--- src/rtl/seq_detector_param.sv ---
// Serial pattern detector with a runtime-loadable pattern and length.
// Supports overlapping and non-overlapping detection and keeps a saturating match count.
module seq_detector_param #(
  parameter int MAX_LEN = 8,
  parameter int CNT_W   = 8,
  parameter int OVERLAP = 1,
  localparam int LEN_W  = $clog2(MAX_LEN) + 1
) (
  input  logic               clk,
  input  logic               rst,
  input  logic               cfg_load,
  input  logic [MAX_LEN-1:0] cfg_pattern,
  input  logic [LEN_W-1:0]   cfg_len,
  input  logic               in_valid,
  input  logic               in_bit,
  input  logic               cnt_clr,
  output logic               match,
  output logic [CNT_W-1:0]   match_count,
  output logic               cfg_err,
  output logic               armed
);

  typedef enum logic [1:0] {UNCFG, FILL, TRACK} state_t;

  state_t             state;
  logic [MAX_LEN-1:0] hist, hist_nxt, pat_q, mask;
  logic [LEN_W-1:0]   len_q, fill, fill_nxt;
  logic               accept, hit, len_ok, cnt_max;

  always_comb begin
    hist_nxt = {hist[MAX_LEN-2:0], in_bit};
    fill_nxt = (fill < len_q) ? fill + LEN_W'(1) : fill;
    mask     = '0;
    for (int i = 0; i < MAX_LEN; i++) mask[i] = (i < int'(len_q));
    accept   = in_valid && (state != UNCFG) && !cfg_load;
    // Only the low len_q bits take part; stale pattern bits above are masked off.
    hit      = accept && (fill_nxt == len_q) && (((hist_nxt ^ pat_q) & mask) == '0);
    len_ok   = (cfg_len != '0) && (cfg_len <= LEN_W'(MAX_LEN));
    cnt_max  = &match_count;
  end

  always_ff @(posedge clk or posedge rst) begin
    if (rst) begin
      state       <= UNCFG;
      hist        <= '0;
      pat_q       <= '0;
      len_q       <= '0;
      fill        <= '0;
      match       <= 1'b0;
      match_count <= '0;
      cfg_err     <= 1'b0;
      armed       <= 1'b0;
    end else begin
      match <= hit;
      if (cnt_clr)
        match_count <= hit ? CNT_W'(1) : '0;
      else if (hit && !cnt_max)
        match_count <= match_count + CNT_W'(1);

      if (cfg_load) begin
        fill <= '0;
        if (len_ok) begin
          pat_q   <= cfg_pattern;
          len_q   <= cfg_len;
          cfg_err <= 1'b0;
          state   <= FILL;
          armed   <= 1'b1;
        end else begin
          cfg_err <= 1'b1;
          state   <= UNCFG;
          armed   <= 1'b0;
        end
      end else if (accept) begin
        hist <= hist_nxt;
        // Non-overlapping mode restarts the fill so the next match needs fresh bits.
        if (hit && OVERLAP == 0) begin
          fill  <= '0;
          state <= FILL;
        end else begin
          fill <= fill_nxt;
          if (fill_nxt == len_q) state <= TRACK;
        end
      end
    end
  end

endmodule

--- config.mk ---
export PLATFORM = ihp-sg13g2
export DESIGN_NAME = seq_detector_param
export DESIGN_NICKNAME = d
export VERILOG_FILES = /design/src/rtl/seq_detector_param.sv
export SDC_FILE = /design/constraint.sdc
export NUM_CORES = 1
export LEC_CHECK = 0
export ABC_CLOCK_PERIOD_IN_PS = 1300
export BUFFER_PORTS_ARGS = -buffer_cell sg13g2_buf_1
export CAP_MARGIN = 5
export CORE_MARGIN = 20
export CORE_UTILIZATION = 52
export CTS_CLUSTER_SIZE = 4
export DETAILED_ROUTE_END_ITERATION = 10
export PLACE_DENSITY = 0.79
export SYNTH_ARGS = -nofsm -noshare
export SYNTH_HDL_FRONTEND = slang
export SYNTH_SLANG_ARGS = --single-unit
--- constraint.sdc ---
create_clock -name clk -period 1.3 [get_ports clk]
set_input_delay 0.195 -clock clk [delete_from_list [all_inputs] [get_ports clk]]
set_output_delay 0.195 -clock clk [all_outputs]
set_load 0.01 [all_outputs]
Yosys cells after proc, flatten, opt, wreduce, memory -nomap -nowiden
Index checks and enable logic that the tools add are counted.
{ "classes": {"n_eq_ne": 1, "magnitude_cmp": 10, "bitwise": 3, "addsub": 2, "mux": 12, "reduce_logical": 18} }
{ "ops": {"columns": ["op", "n"], "rows": [
  ["$lt 3x4->1 const A", 4],
  ["$mux 8", 2],
  ["$mux 4", 3],
  ["$add 8x1->8 const B", 1],
  ["$and 8x8->8", 1],
  ["$logic_not 8->1", 1],
  ["$lt 1x4->1 const A", 2],
  ["$lt 2x4->1 const A", 2],
  ["$reduce_and 8->1", 1],
  ["$reduce_bool 2->1", 4],
  ["$xor 8x8->8", 1],
  ["$logic_and 1x1->1", 6],
  ["$mux 2", 3],
  ["$reduce_and 2->1", 3],
  ["$add 4x1->4 const B", 1],
  ["$eq 4x4->1", 1],
  ["$le 4x4->1 const B", 1],
  ["$lt 4x4->1", 1],
  ["$mux 1", 4],
  ["$reduce_bool 4->1", 1],
  ["$logic_not 1->1", 2],
  ["$not 1->1", 1]
]} }
{ "totals": {"ff_bits": 36, "in_bits": 18} }

Logic depth before layout (Yosys ltp)
Gate-level depths: netlist of the first run.
{ "logic_depth": {"word_depth": 8, "depth_mapped": 9, "ltp_nobuf": 7} }

Least setup slack after synthesis of the first run
OpenSTA, ideal clock, no wires.
{ "synth_path": {"kind": "in2reg", "startpoint": "in cfg_load", "endpoint": "reg match_count[5]", "stages": 8, "setup_ns": 0.122, "t_arrival_ns": 1.230, "required_ns": 1.178, "path_slack_ns": -0.051, "cell_sequence": "buf_4 nor2_2 and2_1 and4_1 nand4_1 buf_4 nor4_2 mux2_1"} }
{ "synth_between": {"elab_chain_cells": 6} }
{ "synth_rtl": {"columns": ["item", "line_no", "text"], "rows": [
  ["from (decl)", "11", "input logic cfg_load,"],
  ["$logic_not 1->1", "35", "accept = in_valid && (state != UNCFG) && !cfg_load;"],
  ["$logic_and 1x1->1", "35", null],
  ["$logic_and 1x1->1 (2 in series)", "37", "hit = accept && (fill_nxt == len_q) && (((hist_nxt ^ pat_q) & mask) == '0);"],
  ["$logic_and 1x1->1", "57", "else if (hit && !cnt_max)"],
  ["$reduce_bool 2->1 (no source line)", null, null],
  ["to (signal assigned)", "56", "match_count <= hit ? CNT_W'(1) : '0;"],
  ["to (signal assigned)", "58", "match_count <= match_count + CNT_W'(1);"],
  ["to (decl)", "18", "output logic [CNT_W-1:0] match_count,"]
]} }
No other way between the ends.
A chain may end at the register's enable or synchronous reset.

Final worst setup path of the first run
{ "layout_path": {"startpoint": "reg len_q[1]", "endpoint": "reg match_count[5]"} }
{ "layout_between": {"elab_chain_cells": 7} }
{ "layout_rtl": {"columns": ["item", "line_no", "text"], "rows": [
  ["from (decl)", "27", "logic [LEN_W-1:0] len_q, fill, fill_nxt;"],
  ["from (signal assigned)", "64", "len_q <= cfg_len;"],
  ["$lt 4x4->1", "32", "fill_nxt = (fill < len_q) ? fill + LEN_W'(1) : fill;"],
  ["$mux 4", "32", null],
  ["$eq 4x4->1", "37", null],
  ["$logic_and 1x1->1", "37", null],
  ["$logic_and 1x1->1 (*)", "37", null],
  ["$logic_and 1x1->1 (*)", "57", null],
  ["$reduce_bool 2->1 (no source line) (*)", null, null]
]} }
Mark *: on every way between the ends. The rest lies on a longest branch, timed or not.

==> reports/results.ini, run 1 <==
[outcome]
outcome=finished with violations
violations=setup timing

[synth]
ys_types=30
syn_area_per_cell_sq_um=18.2
synth_xor_area_frac=0.0576
synth_comb_area_leader=simple AND/OR/NAND/NOR gates
synth_area_leaders=dfrbpq_1, mux2_1, mux2_2, xor2_1, o21ai_1
yosys_warnings=1
synthSimpleGateAreaFrac=0.178
ys_seq_area_frac=0.500
yosysTopAreaCell=dfrbpq_1
ys_ff_latch=36
synthesis.area_sq_mm=0.00353
yosysTopAreaCellShare=0.500
synth_compound_area_frac=0.0833
synthCells=194
muxShareOfSynthArea=0.133
syn-num-nets=212

[timing]
period_needed_ns=1.46
finalSetupViolCount=8
fin_ws_ns=-0.160
skew_ns=0.00475
fanout_violations=0
rsz0062_at_grt=yes
tightestPinTransition_ns=0.336
slew_headroom=0.866
fmax_mhz=685
hold_viol_final=0
drv_slew=0
fin_crit_sh=1.12

[floorplanning]
rows=21
die_x_um=122
initial_core_util=0.542
io_pins=29
die_area_sq_mm=0.0150
die_y_um=122
taps=0
core_sq_mm=0.00652

[run]
drv_cap=0

[pwr]
intPower_mw=2.34
combPwrFrac=0.211
ir_drop_v=0.00519
leakagePower_nw=157
p_clk_frac=0.176
seqPwrFrac=0.613
power.switching_uw=610
swShare=0.207
power.density_mw_per_mm2=667

[setup_path]
crit_fanout=6
r2r_end=match_count[5]
r2r_cells=9
end_kind=register
critPathLaunchType=register
cpPeakStageDelay_ns=0.20
critical_path.startpoint=len_q[1]
slowest_stage=dfrbpq_2
cpMostUsedCell=nand4_1
cp_cell_sequence=buf_2, and2_1, o21ai_1, nand4_1, nor2_2, nand4_1, buf_4, nor4_2, mux2_1
worstSetupEndpoint=match_count[5]
reg2reg_from=len_q[1]
worstSetupPathType=reg2reg
arrival_ns=1.57
required_ns=1.41
rrSetupSlack_ns=-0.16

[clocking]
cts_made_buffers=9
clock-sinks=36
ctsLongestPathBuffers=2
cts_tree=built
htreeDepth=3
insertion_delay_ns=0.23
clkTransAtPathRegs_ns=0.04
ctsRootBufferMaster=buf_4

[global_route]
grt_use_total=0.0624
antenna_found_initial=0
grt_pass1_wl_um=10100
grt_start_max_net_pins=9
gr-total-overflow=0
grt_pass1_vias=1753

[worst_hold_path]
hold_class=in2reg

[drt]
drt-pass1-iter-count=4
wire_per_inst_um=21.1
avgViaCountPerCell=5.63
route.detailed.drc=0
routed_wl_um=6260
wl_metal2_um=3410
drtIter0Drc=91
drtAntennaViolNets=0
wl_metal4_um=234
vias=1665
routed-wl-metal3_um=2610

[layout]
drive_gt1_frac=0.145
stdcell_area_sq_mm=0.00442
fin_util=0.678
diodes=0
fill_cells=309
layout.nets=312
area_growth_syn_to_layout_pct=25.2

[placement]
dpl_cell_area_sq_mm=0.00411
place_congestion=0.514
hpwl_um=4780
numPortBuffers=28

cell usage after synthesis (all sizes together):
| library cell | number |
|---|---|
| nor2b | 11 |
| nor2 | 16 |
| dfrbpq | 36 |
| buf | 7 |
| nor3 | 5 |
| and2 | 3 |
| a21oi | 9 |
| or4 | 3 |
| xnor2 | 3 |
| xor2 | 11 |
| nand2 | 10 |
| nand3 | 5 |
| a22oi | 4 |
| nand4 | 2 |
| o21ai | 17 |
| or2 | 2 |
| inv | 13 |
| nand3b | 2 |
| mux2 | 25 |
| and4 | 2 |
| a221oi | 1 |
| or3 | 1 |
| nand2b | 4 |
| nor4 | 2 |
routing by layer:
metal   global-route usage  vias to the layer above  part of all wire
Metal1                   -                      897                 -
Metal2               0.163                      726              0.55
Metal3              0.0937                       40              0.42
Metal4             0.00130                        2             0.037
Metal5                   0                        -           0.00032
cells by family after synthesis:
group / after synthesis
DFF: 36
muxes: 25
AOI/OAI and AO/OA: 31
buffers and inverters: 20
xor gates and xnor gates: 14
and+or+nand+nor: 68
power by group through the flow:
stage	clock, mW	combinational (mW)	sequential [mW]
2_1_floorplan	0	0.380	1.81
3_3_place_gp	0	0.556	1.81
3_5_place_dp	0	0.573	1.82
4_1_cts	0.524	0.616	1.81
5_1_grt	0.563	0.686	1.83
6_report	0.518	0.623	1.81
worst min-delay path by stage:
stage	start	cells after the start	slack (ns)	endpoint
2_1_floorplan	state[1]	2	0.27	state[1]
3_3_place_gp	state[1]	2	0.28	state[1]
3_5_place_dp	state[1]	2	0.29	state[1]
4_1_cts	cfg_pattern[1]	2	0.15	pat_q[1]
5_1_grt	cfg_pattern[3]	2	0.14	pat_q[3]
6_report	cfg_pattern[3]	2	0.15	pat_q[3]
state kept, by name, indices dropped and copies added, names as in the netlist:
register,count
match_count,8
hist,7
pat_q,8
len_q,4
cfg_err,1
fill,4
match,1
armed,1
state,2
layout make-up:
cell class	count	area (sq um)	share of cell area
Clock buffer	9	131	0.0296
Clock inverter	4	21.8	0.00493
Multi-Input combinational cell	138	1650	0.372
Inverter	13	70.8	0.0160
Timing Repair Buffer	96	778	0.176
Sequential cell	36	1770	0.401
repair_timing:
item / CTS / global route
setup buffers: 13 / 6
endpoints found under the setup margin: 9 / 15
pin swaps: 9 / 13
resized for setup: 8 / 10
hold buffers: 0 / 0
hold endpoints to repair: 0 / 0
placed cells by master, fill, tap and decap left out, types with 3 or more instances in the layout:
cell type | synthesis | layout
buf_4 | 2 | 10
a22oi_1 | 4 | 4
dfrbpq_2 | 0 | 4
a21oi_1 | 9 | 6
or4_1 | 3 | 3
nor3_1 | 5 | 3
mux2_1 | 17 | 17
buf_8 | 2 | 4
nor2b_2 | 0 | 3
nand2b_1 | 4 | 3
nor2b_1 | 11 | 8
nor2_1 | 15 | 14
nand3_1 | 5 | 5
buf_1 | 2 | 86
a21oi_2 | 0 | 3
buf_2 | 1 | 5
dfrbpq_1 | 36 | 32
xor2_1 | 11 | 11
mux2_2 | 8 | 8
inv_1 | 13 | 17
nand2_1 | 10 | 10
o21ai_1 | 17 | 17
xnor2_1 | 3 | 3
and2_1 | 3 | 3
metrics by stage:
step / std cells / power, mW / setup slack [ns] / setup TNS (ns) / hold WS, ns
after floorplan: 194 / 2.19 / -0.0455 / -0.159 / 0.268
after global placement: 273 / 2.37 / -0.0919 / -0.469 / 0.284
after detailed placement: 273 / 2.39 / -0.140 / -0.760 / 0.287
after CTS: 297 / 2.95 / -0.0846 / -0.452 / 0.151
after global routing: 296 / 3.08 / -0.239 / -1.89 / 0.136
final: 296 / 2.95 / -0.160 / -1.03 / 0.153
worst max-delay path, delay by kind of cell (launching register included):
family,cells,cell delay (ns)
simple gates,5,0.65
buf+inv,2,0.22
flops,1,0.20
mux,1,0.19
compound gates,1,0.11
No activity file was read; power rests on OpenSTA's default activity.
==> run 2: changes to the inputs <==
ABC_CLOCK_PERIOD_IN_PS = not set   (was 1300)
CTS_CLUSTER_SIZE = not set   (was 4)
TNS_END_PERCENT = 20   (was not set)
==> run 2 against run 1 <==
Critical path depth increased by 2. Hold slack improved by 0.0014 ns. The flow still finishes with violations (setup timing). Sequential share of layout area decreased by 0.62 points. Highest routed layer unchanged.
==> reports/results.ini, run 2 (synthesis gave the netlist of run 1 again) <==
[outcome]
outcome=finished with violations
violations=setup timing

[timing]
hold_viol_final=0  ; unchanged
fanout_violations=0  ; unchanged
tightestPinTransition_ns=0.387  ; +0.0514 ns
fin_crit_sh=1.18  ; +0.0617
rsz0062_at_grt=yes
period_needed_ns=1.54  ; +0.0802 ns
skew_ns=0.00584  ; +0.00109 ns
fmax_mhz=649  ; -5.2%
fin_ws_ns=-0.240  ; -0.0802 ns
finalSetupViolCount=12  ; +4
drv_slew=0  ; unchanged
slew_headroom=0.846  ; -0.0205

[placement]
pre_cts_slack_ns=-0.164  ; -0.0242 ns
hpwl_um=4940  ; +3.3%
place_congestion=0.512  ; -0.23%
numPortBuffers=28  ; unchanged

[clocking]
cts_made_buffers=9  ; unchanged
hold_buffers=0  ; unchanged
ctsRootBufferMaster=buf_4
htreeDepth=3  ; unchanged
clock-sinks=36  ; unchanged
clkTransAtPathRegs_ns=0.04  ; about the same
insertion_delay_ns=0.23  ; about the same
ctsLongestPathBuffers=2  ; unchanged
cts_tree=built

[setup_path]
r2r_cells=11  ; +2
required_ns=1.41  ; about the same
end_kind=register
critPathLaunchType=register
arrival_ns=1.65  ; +0.08 ns
worstSetupPathType=reg2reg
rrSetupSlack_ns=-0.24  ; -0.08 ns
reg2reg_from=len_q[2]
r2r_end=match_count[0]
crit_fanout=6  ; unchanged

[floorplanning]
taps=0  ; unchanged
die_x_um=122  ; unchanged
core_sq_mm=0.00652  ; unchanged
initial_core_util=0.542  ; unchanged
rows=21  ; unchanged
die_y_um=122  ; unchanged
die_area_sq_mm=0.0150  ; unchanged
io_pins=29  ; unchanged

[layout]
final-seq-area_sq_mm=0.00177  ; unchanged
layout.nets=324  ; +3.8%
diodes=0  ; unchanged
fill_cells=301  ; -2.6%
layout_commonest_cell=buf_1
reg.largest.list=match_count: 8 flops, pat_q: 8 flops, hist: 7 flops
area_growth_syn_to_layout_pct=27.1
layout_common_cells=buf_1, dfrbpq_1, mux2_1, o21ai_1, inv_1
drive_gt1_frac=0.146  ; +0.000834
multiInputGateArea_sq_mm=0.00165  ; +0.22%

[drt]
avgViaCountPerCell=5.55  ; -1.4%
vias=1709  ; +2.6%
route.detailed.drc=0  ; unchanged
routed_wl_um=6660  ; +6.4%
wire_per_inst_um=21.6  ; +2.3%
drtAntennaViolNets=0  ; unchanged
drtIter0Drc=91  ; unchanged
drt-pass1-iter-count=4  ; unchanged

[worst_hold_path]
hold_class=in2reg
worst_hold_path.endpoint=pat_q[7]
min_path_cells=2  ; unchanged
min_from=cfg_pattern[7]

[global_route]
grt_use_total=0.0619  ; -0.000492
antenna_found_initial=0  ; unchanged
gr-total-overflow=0  ; unchanged
grt_pass1_wl_um=10100  ; -0.14%
grt_pass1_vias=1723  ; -1.7%
grt_start_max_net_pins=9  ; unchanged

[pwr]
ir_drop_v=0.0104  ; +100%
power_mw=2.98  ; +0.97%
power.density_mw_per_mm2=663  ; -0.59%
leakagePower_nw=156  ; -1.1%

[run]
drv_cap=0  ; unchanged

==> run 2: cell count changes in the layout (fill, tap and decap cells not counted) <==
cell	change
nand2_2	+1
nand2_1	-1
a21oi_1	+2
buf_4	+1
nor3_1	-1
nor3_2	+1
a21oi_2	-2
buf_8	-2
buf_2	+2
nor2_2	+1
nor2_1	-1
buf_1	+11
==> run 2: how the worst max path moves through the flow <==
stage | cells after the start | from | endpoint
floorplan | 8 | in_valid | match_count[5]
global placement | 8 | len_q[3] | match_count[5]
detailed placement | 8 | len_q[2] | match_count[2]
CTS | 9 | len_q[1] | match_count[5]
global route | 9 | len_q[2] | match_count[5]
finish | 11 | len_q[2] | match_count[0]
==> run 2: final cells by class <==
type / instances / area share
Clock buffer: 9 / 0.0291
Clock inverter: 4 / 0.00485
Inverter: 13 / 0.0158
Multi-Input combinational cell: 138 / 0.368
Sequential cell: 36 / 0.395
Timing Repair Buffer: 108 / 0.188
==> run 2: what timing repair did <==
item / 4_1_cts / 5_1_grt
setup buffers: 11 / 6
hold endpoints to repair: 0 / 0
pin swaps: 13 / 11
gates resized for setup: 7 / 11
endpoints found under the setup margin: 8 / 13
==> run 2: stage by stage <==
stage	TNS [ns]	util	instance area [sq um]	instances	hold WS, ns
6_report	-1.76	0.689	4490	308	0.155
5_1_grt	-2.77	0.689	4490	308	0.143
4_1_cts	-0.729	0.676	4400	302	0.150
3_5_place_dp	-0.757	0.635	4140	278	0.295
3_3_place_gp	-0.395	0.635	4140	278	0.287
2_1_floorplan	-0.159	-	3530	194	0.268
==> run 2: report_power, final <==
group / internal [mW] / total, mW / switching, mW
Combinational: 0.364 / 0.658 / 0.293
Clock: 0.262 / 0.518 / 0.255
Sequential: 1.73 / 1.80 / 0.0765
Total: 2.35 / 2.98 / 0.625
==> run 2: layer usage <==
layer,GRT usage,vias up,wire length (um)
Metal2,0.163,723,3620
Metal3,0.0927,59,2700
Metal1,-,925,-
Metal5,0,-,6
Metal4,0.000974,2,334
==> run 2: critical path: stages, from the launching register on <==
cell	delay [ns]
dfrbpq_2	0.21
buf_2	0.09
nand2b_1	0.09
o21ai_1	0.16
buf_1	0.11
and4_1	0.13
o21ai_1	0.08
nand4_1	0.07
buf_2	0.13
buf_1	0.09
buf_2	0.09
mux2_2	0.17
==> run 3: changes to the inputs <==
REMOVE_ABC_BUFFERS = 1   (was not set)
==> run 3 against run 2 <==
The run still ends with setup timing unresolved. Sequential power is essentially flat. Routed wire length decreased by 5.6%. Final area shrank 1.5%. Total power shrank 0.82%. Final cell count down 2.6%. Core utilization shrank 1.0 points. Setup slack improved by 0.11 ns. Sequential share of layout area up 0.68 points. Register-to-register slack better by 0.11 ns. Count of clock-buffer cells in the layout stayed put. First-iteration DRC count fell by 26%. Critical path type unchanged.
==> reports/results.ini, run 3 (synthesis gave the netlist of run 1 again) <==
[outcome]
outcome=finished with violations
violations=setup timing

[layout]
layout.nets=316  ; -2.5%
layout_common_cells=buf_1, dfrbpq_1, mux2_1, o21ai_1, inv_1
diodes=0  ; unchanged
fin_util=0.678  ; -0.0103
layout_commonest_cell=buf_1
drive_gt1_frac=0.143  ; -0.00277
area_growth_syn_to_layout_pct=25.2
fill_cells=304  ; +1.0%
reg.largest.list=match_count: 8 flops, pat_q: 8 flops, hist: 7 flops

[setup_path]
crit_buf_inv=2  ; -3
cp_cell_sequence=buf_1, and2_1, o21ai_1, nand4_1, nor2_1, nand4_1, buf_4, nor4_2, mux2_1
reg2reg_from=len_q[1]
cpMostUsedCell=nand4_1
path_delay_family=simple AND/OR/NAND/NOR gates
slowest_stage=dfrbpq_2
end_kind=register
arrival_ns=1.54  ; -0.11 ns
worstSetupPathType=reg2reg
critPathLaunchType=register
critical_path.startpoint=len_q[1]
cpPeakStageDelay_ns=0.19  ; -0.02 ns
crit_fanout=5  ; -1
required_ns=1.41  ; about the same

[floorplanning]
taps=0  ; unchanged
core_sq_mm=0.00652  ; unchanged
die_y_um=122  ; unchanged
io_pins=29  ; unchanged
die_x_um=122  ; unchanged
rows=21  ; unchanged
die_area_sq_mm=0.0150  ; unchanged
initial_core_util=0.542  ; unchanged

[clocking]
cts_made_buffers=9  ; unchanged
clkTransAtPathRegs_ns=0.04  ; about the same
clock-sinks=36  ; unchanged
hold_buffers=0  ; unchanged
htreeDepth=3  ; unchanged
ctsLongestPathBuffers=2  ; unchanged
ctsRootBufferMaster=buf_4
insertion_delay_ns=0.23  ; about the same
cts_tree=built

[placement]
place_congestion=0.501  ; -2.1%
numPortBuffers=28  ; unchanged
hpwl_um=4760  ; -3.6%

[timing]
period_needed_ns=1.43  ; -0.108 ns
tightestPinTransition_ns=0.317  ; -0.0700 ns
hold_viol_final=0  ; unchanged
fanout_violations=0  ; unchanged
slew_headroom=0.874  ; +0.0279
skew_ns=0.00448  ; -0.00136 ns
finalSetupViolCount=9  ; -3
rsz0062_at_grt=yes
drv_slew=0  ; unchanged
fin_ws_ns=-0.132  ; +0.108 ns
whs_ns=0.154  ; -0.000625 ns
fmax_mhz=698  ; +7.5%
fin_crit_sh=1.10  ; -0.0831

[drt]
route.detailed.drc=0  ; unchanged
routed_wl_um=6280  ; -5.6%
routed-wl-metal3_um=2720  ; +0.85%
drtIter0Drc=67  ; -26%
avgViaCountPerCell=5.58  ; +0.50%
wire_per_inst_um=20.9  ; -3.1%
highest_layer=Metal4
drtAntennaViolNets=0  ; unchanged
wl_metal4_um=123  ; -63%
drt-pass1-iter-count=4  ; unchanged
wl_metal2_um=3440  ; -5.0%
vias=1673  ; -2.1%

[global_route]
grt_start_max_net_pins=9  ; unchanged
antenna_found_initial=0  ; unchanged
grt_pass1_wl_um=9940  ; -1.4%
grt_pass1_vias=1702  ; -1.2%
gr-total-overflow=0  ; unchanged
grt_use_total=0.0620  ; +0.000141

[pwr]
ir_drop_v=0.0102  ; -1.3%
power.density_mw_per_mm2=668  ; +0.69%
leakagePower_nw=159  ; +2.3%

[run]
drv_cap=0  ; unchanged

[worst_hold_path]
hold_class=in2reg
min_from=cfg_pattern[2]

[run 3: cell count changes in the layout (fill, tap and decap cells not counted), moves of 2 or more]
cell and change:
a21oi_1 -2, a21oi_2 +2, buf_1 -5, buf_2 -2
dfrbpq_1 -2, dfrbpq_2 +2, nor2_1 +2, nor2_2 -2
[run 3: area by class of cell]
| cell class | instances | area (sq um) | area share |
|---|---|---|---|
| repair buffers | 100 | 775 | 0.175 |
| multi-input cells | 138 | 1650 | 0.373 |
| flip-flops and latches | 36 | 1770 | 0.401 |
| inverters | 13 | 70.8 | 0.0160 |
| clock inverters | 4 | 21.8 | 0.00493 |
| clock buffers | 9 | 131 | 0.0296 |
[run 3: path summary, 6_finish.rpt]
path	to	slack, ns	depth (start not counted)
worst max-delay path	match_count[5]	-0.13	9
worst min register to register	armed	0.31	2
worst min-delay path	pat_q[2]	0.15	2
min in group asynchronous	len_q[0]	0.34	2
max in group asynchronous	match_count[4]	0.66	3
worst max register to register	match_count[5]	-0.13	9
[run 3: through the flow]
step	power [mW]	instances	worst slack [ns]	TNS [ns]	area, sq um
after CTS	2.93	299	-0.113	-0.536	4360
after floorplan	2.16	187	-0.243	-1.27	3430
final	2.95	300	-0.132	-0.595	4420
after global placement	2.37	280	-0.104	-0.471	4120
after detailed placement	2.39	280	-0.146	-0.659	4120
after global routing	3.08	300	-0.210	-1.44	4420
[run 3: repair_timing]
action                                  4_1_cts  5_1_grt
endpoints found under the setup margin        6       13
setup buffers                                 6        1
pin swaps                                    11        5
resized for setup                            10       12
[run 3: worst register-to-register path, stage delays in order (launching register included)]
cell,delay [ns]
dfrbpq_2,0.19
buf_1,0.09
and2_1,0.09
o21ai_1,0.08
nand4_1,0.16
nor2_1,0.12
nand4_1,0.14
buf_4,0.13
nor4_2,0.13
mux2_1,0.19
[run 3: per-layer routing]
layer   vias to the layer above  track usage
Metal3                       39       0.0940
Metal4                        0            0
Metal5                        -            0
Metal1                      909            -
Metal2                      725        0.163
[run 3: where the power goes]
part	internal, mW	switching, mW
clock network	0.262	0.251
registers	1.73	0.0785
logic	0.359	0.275
total	2.35	0.604
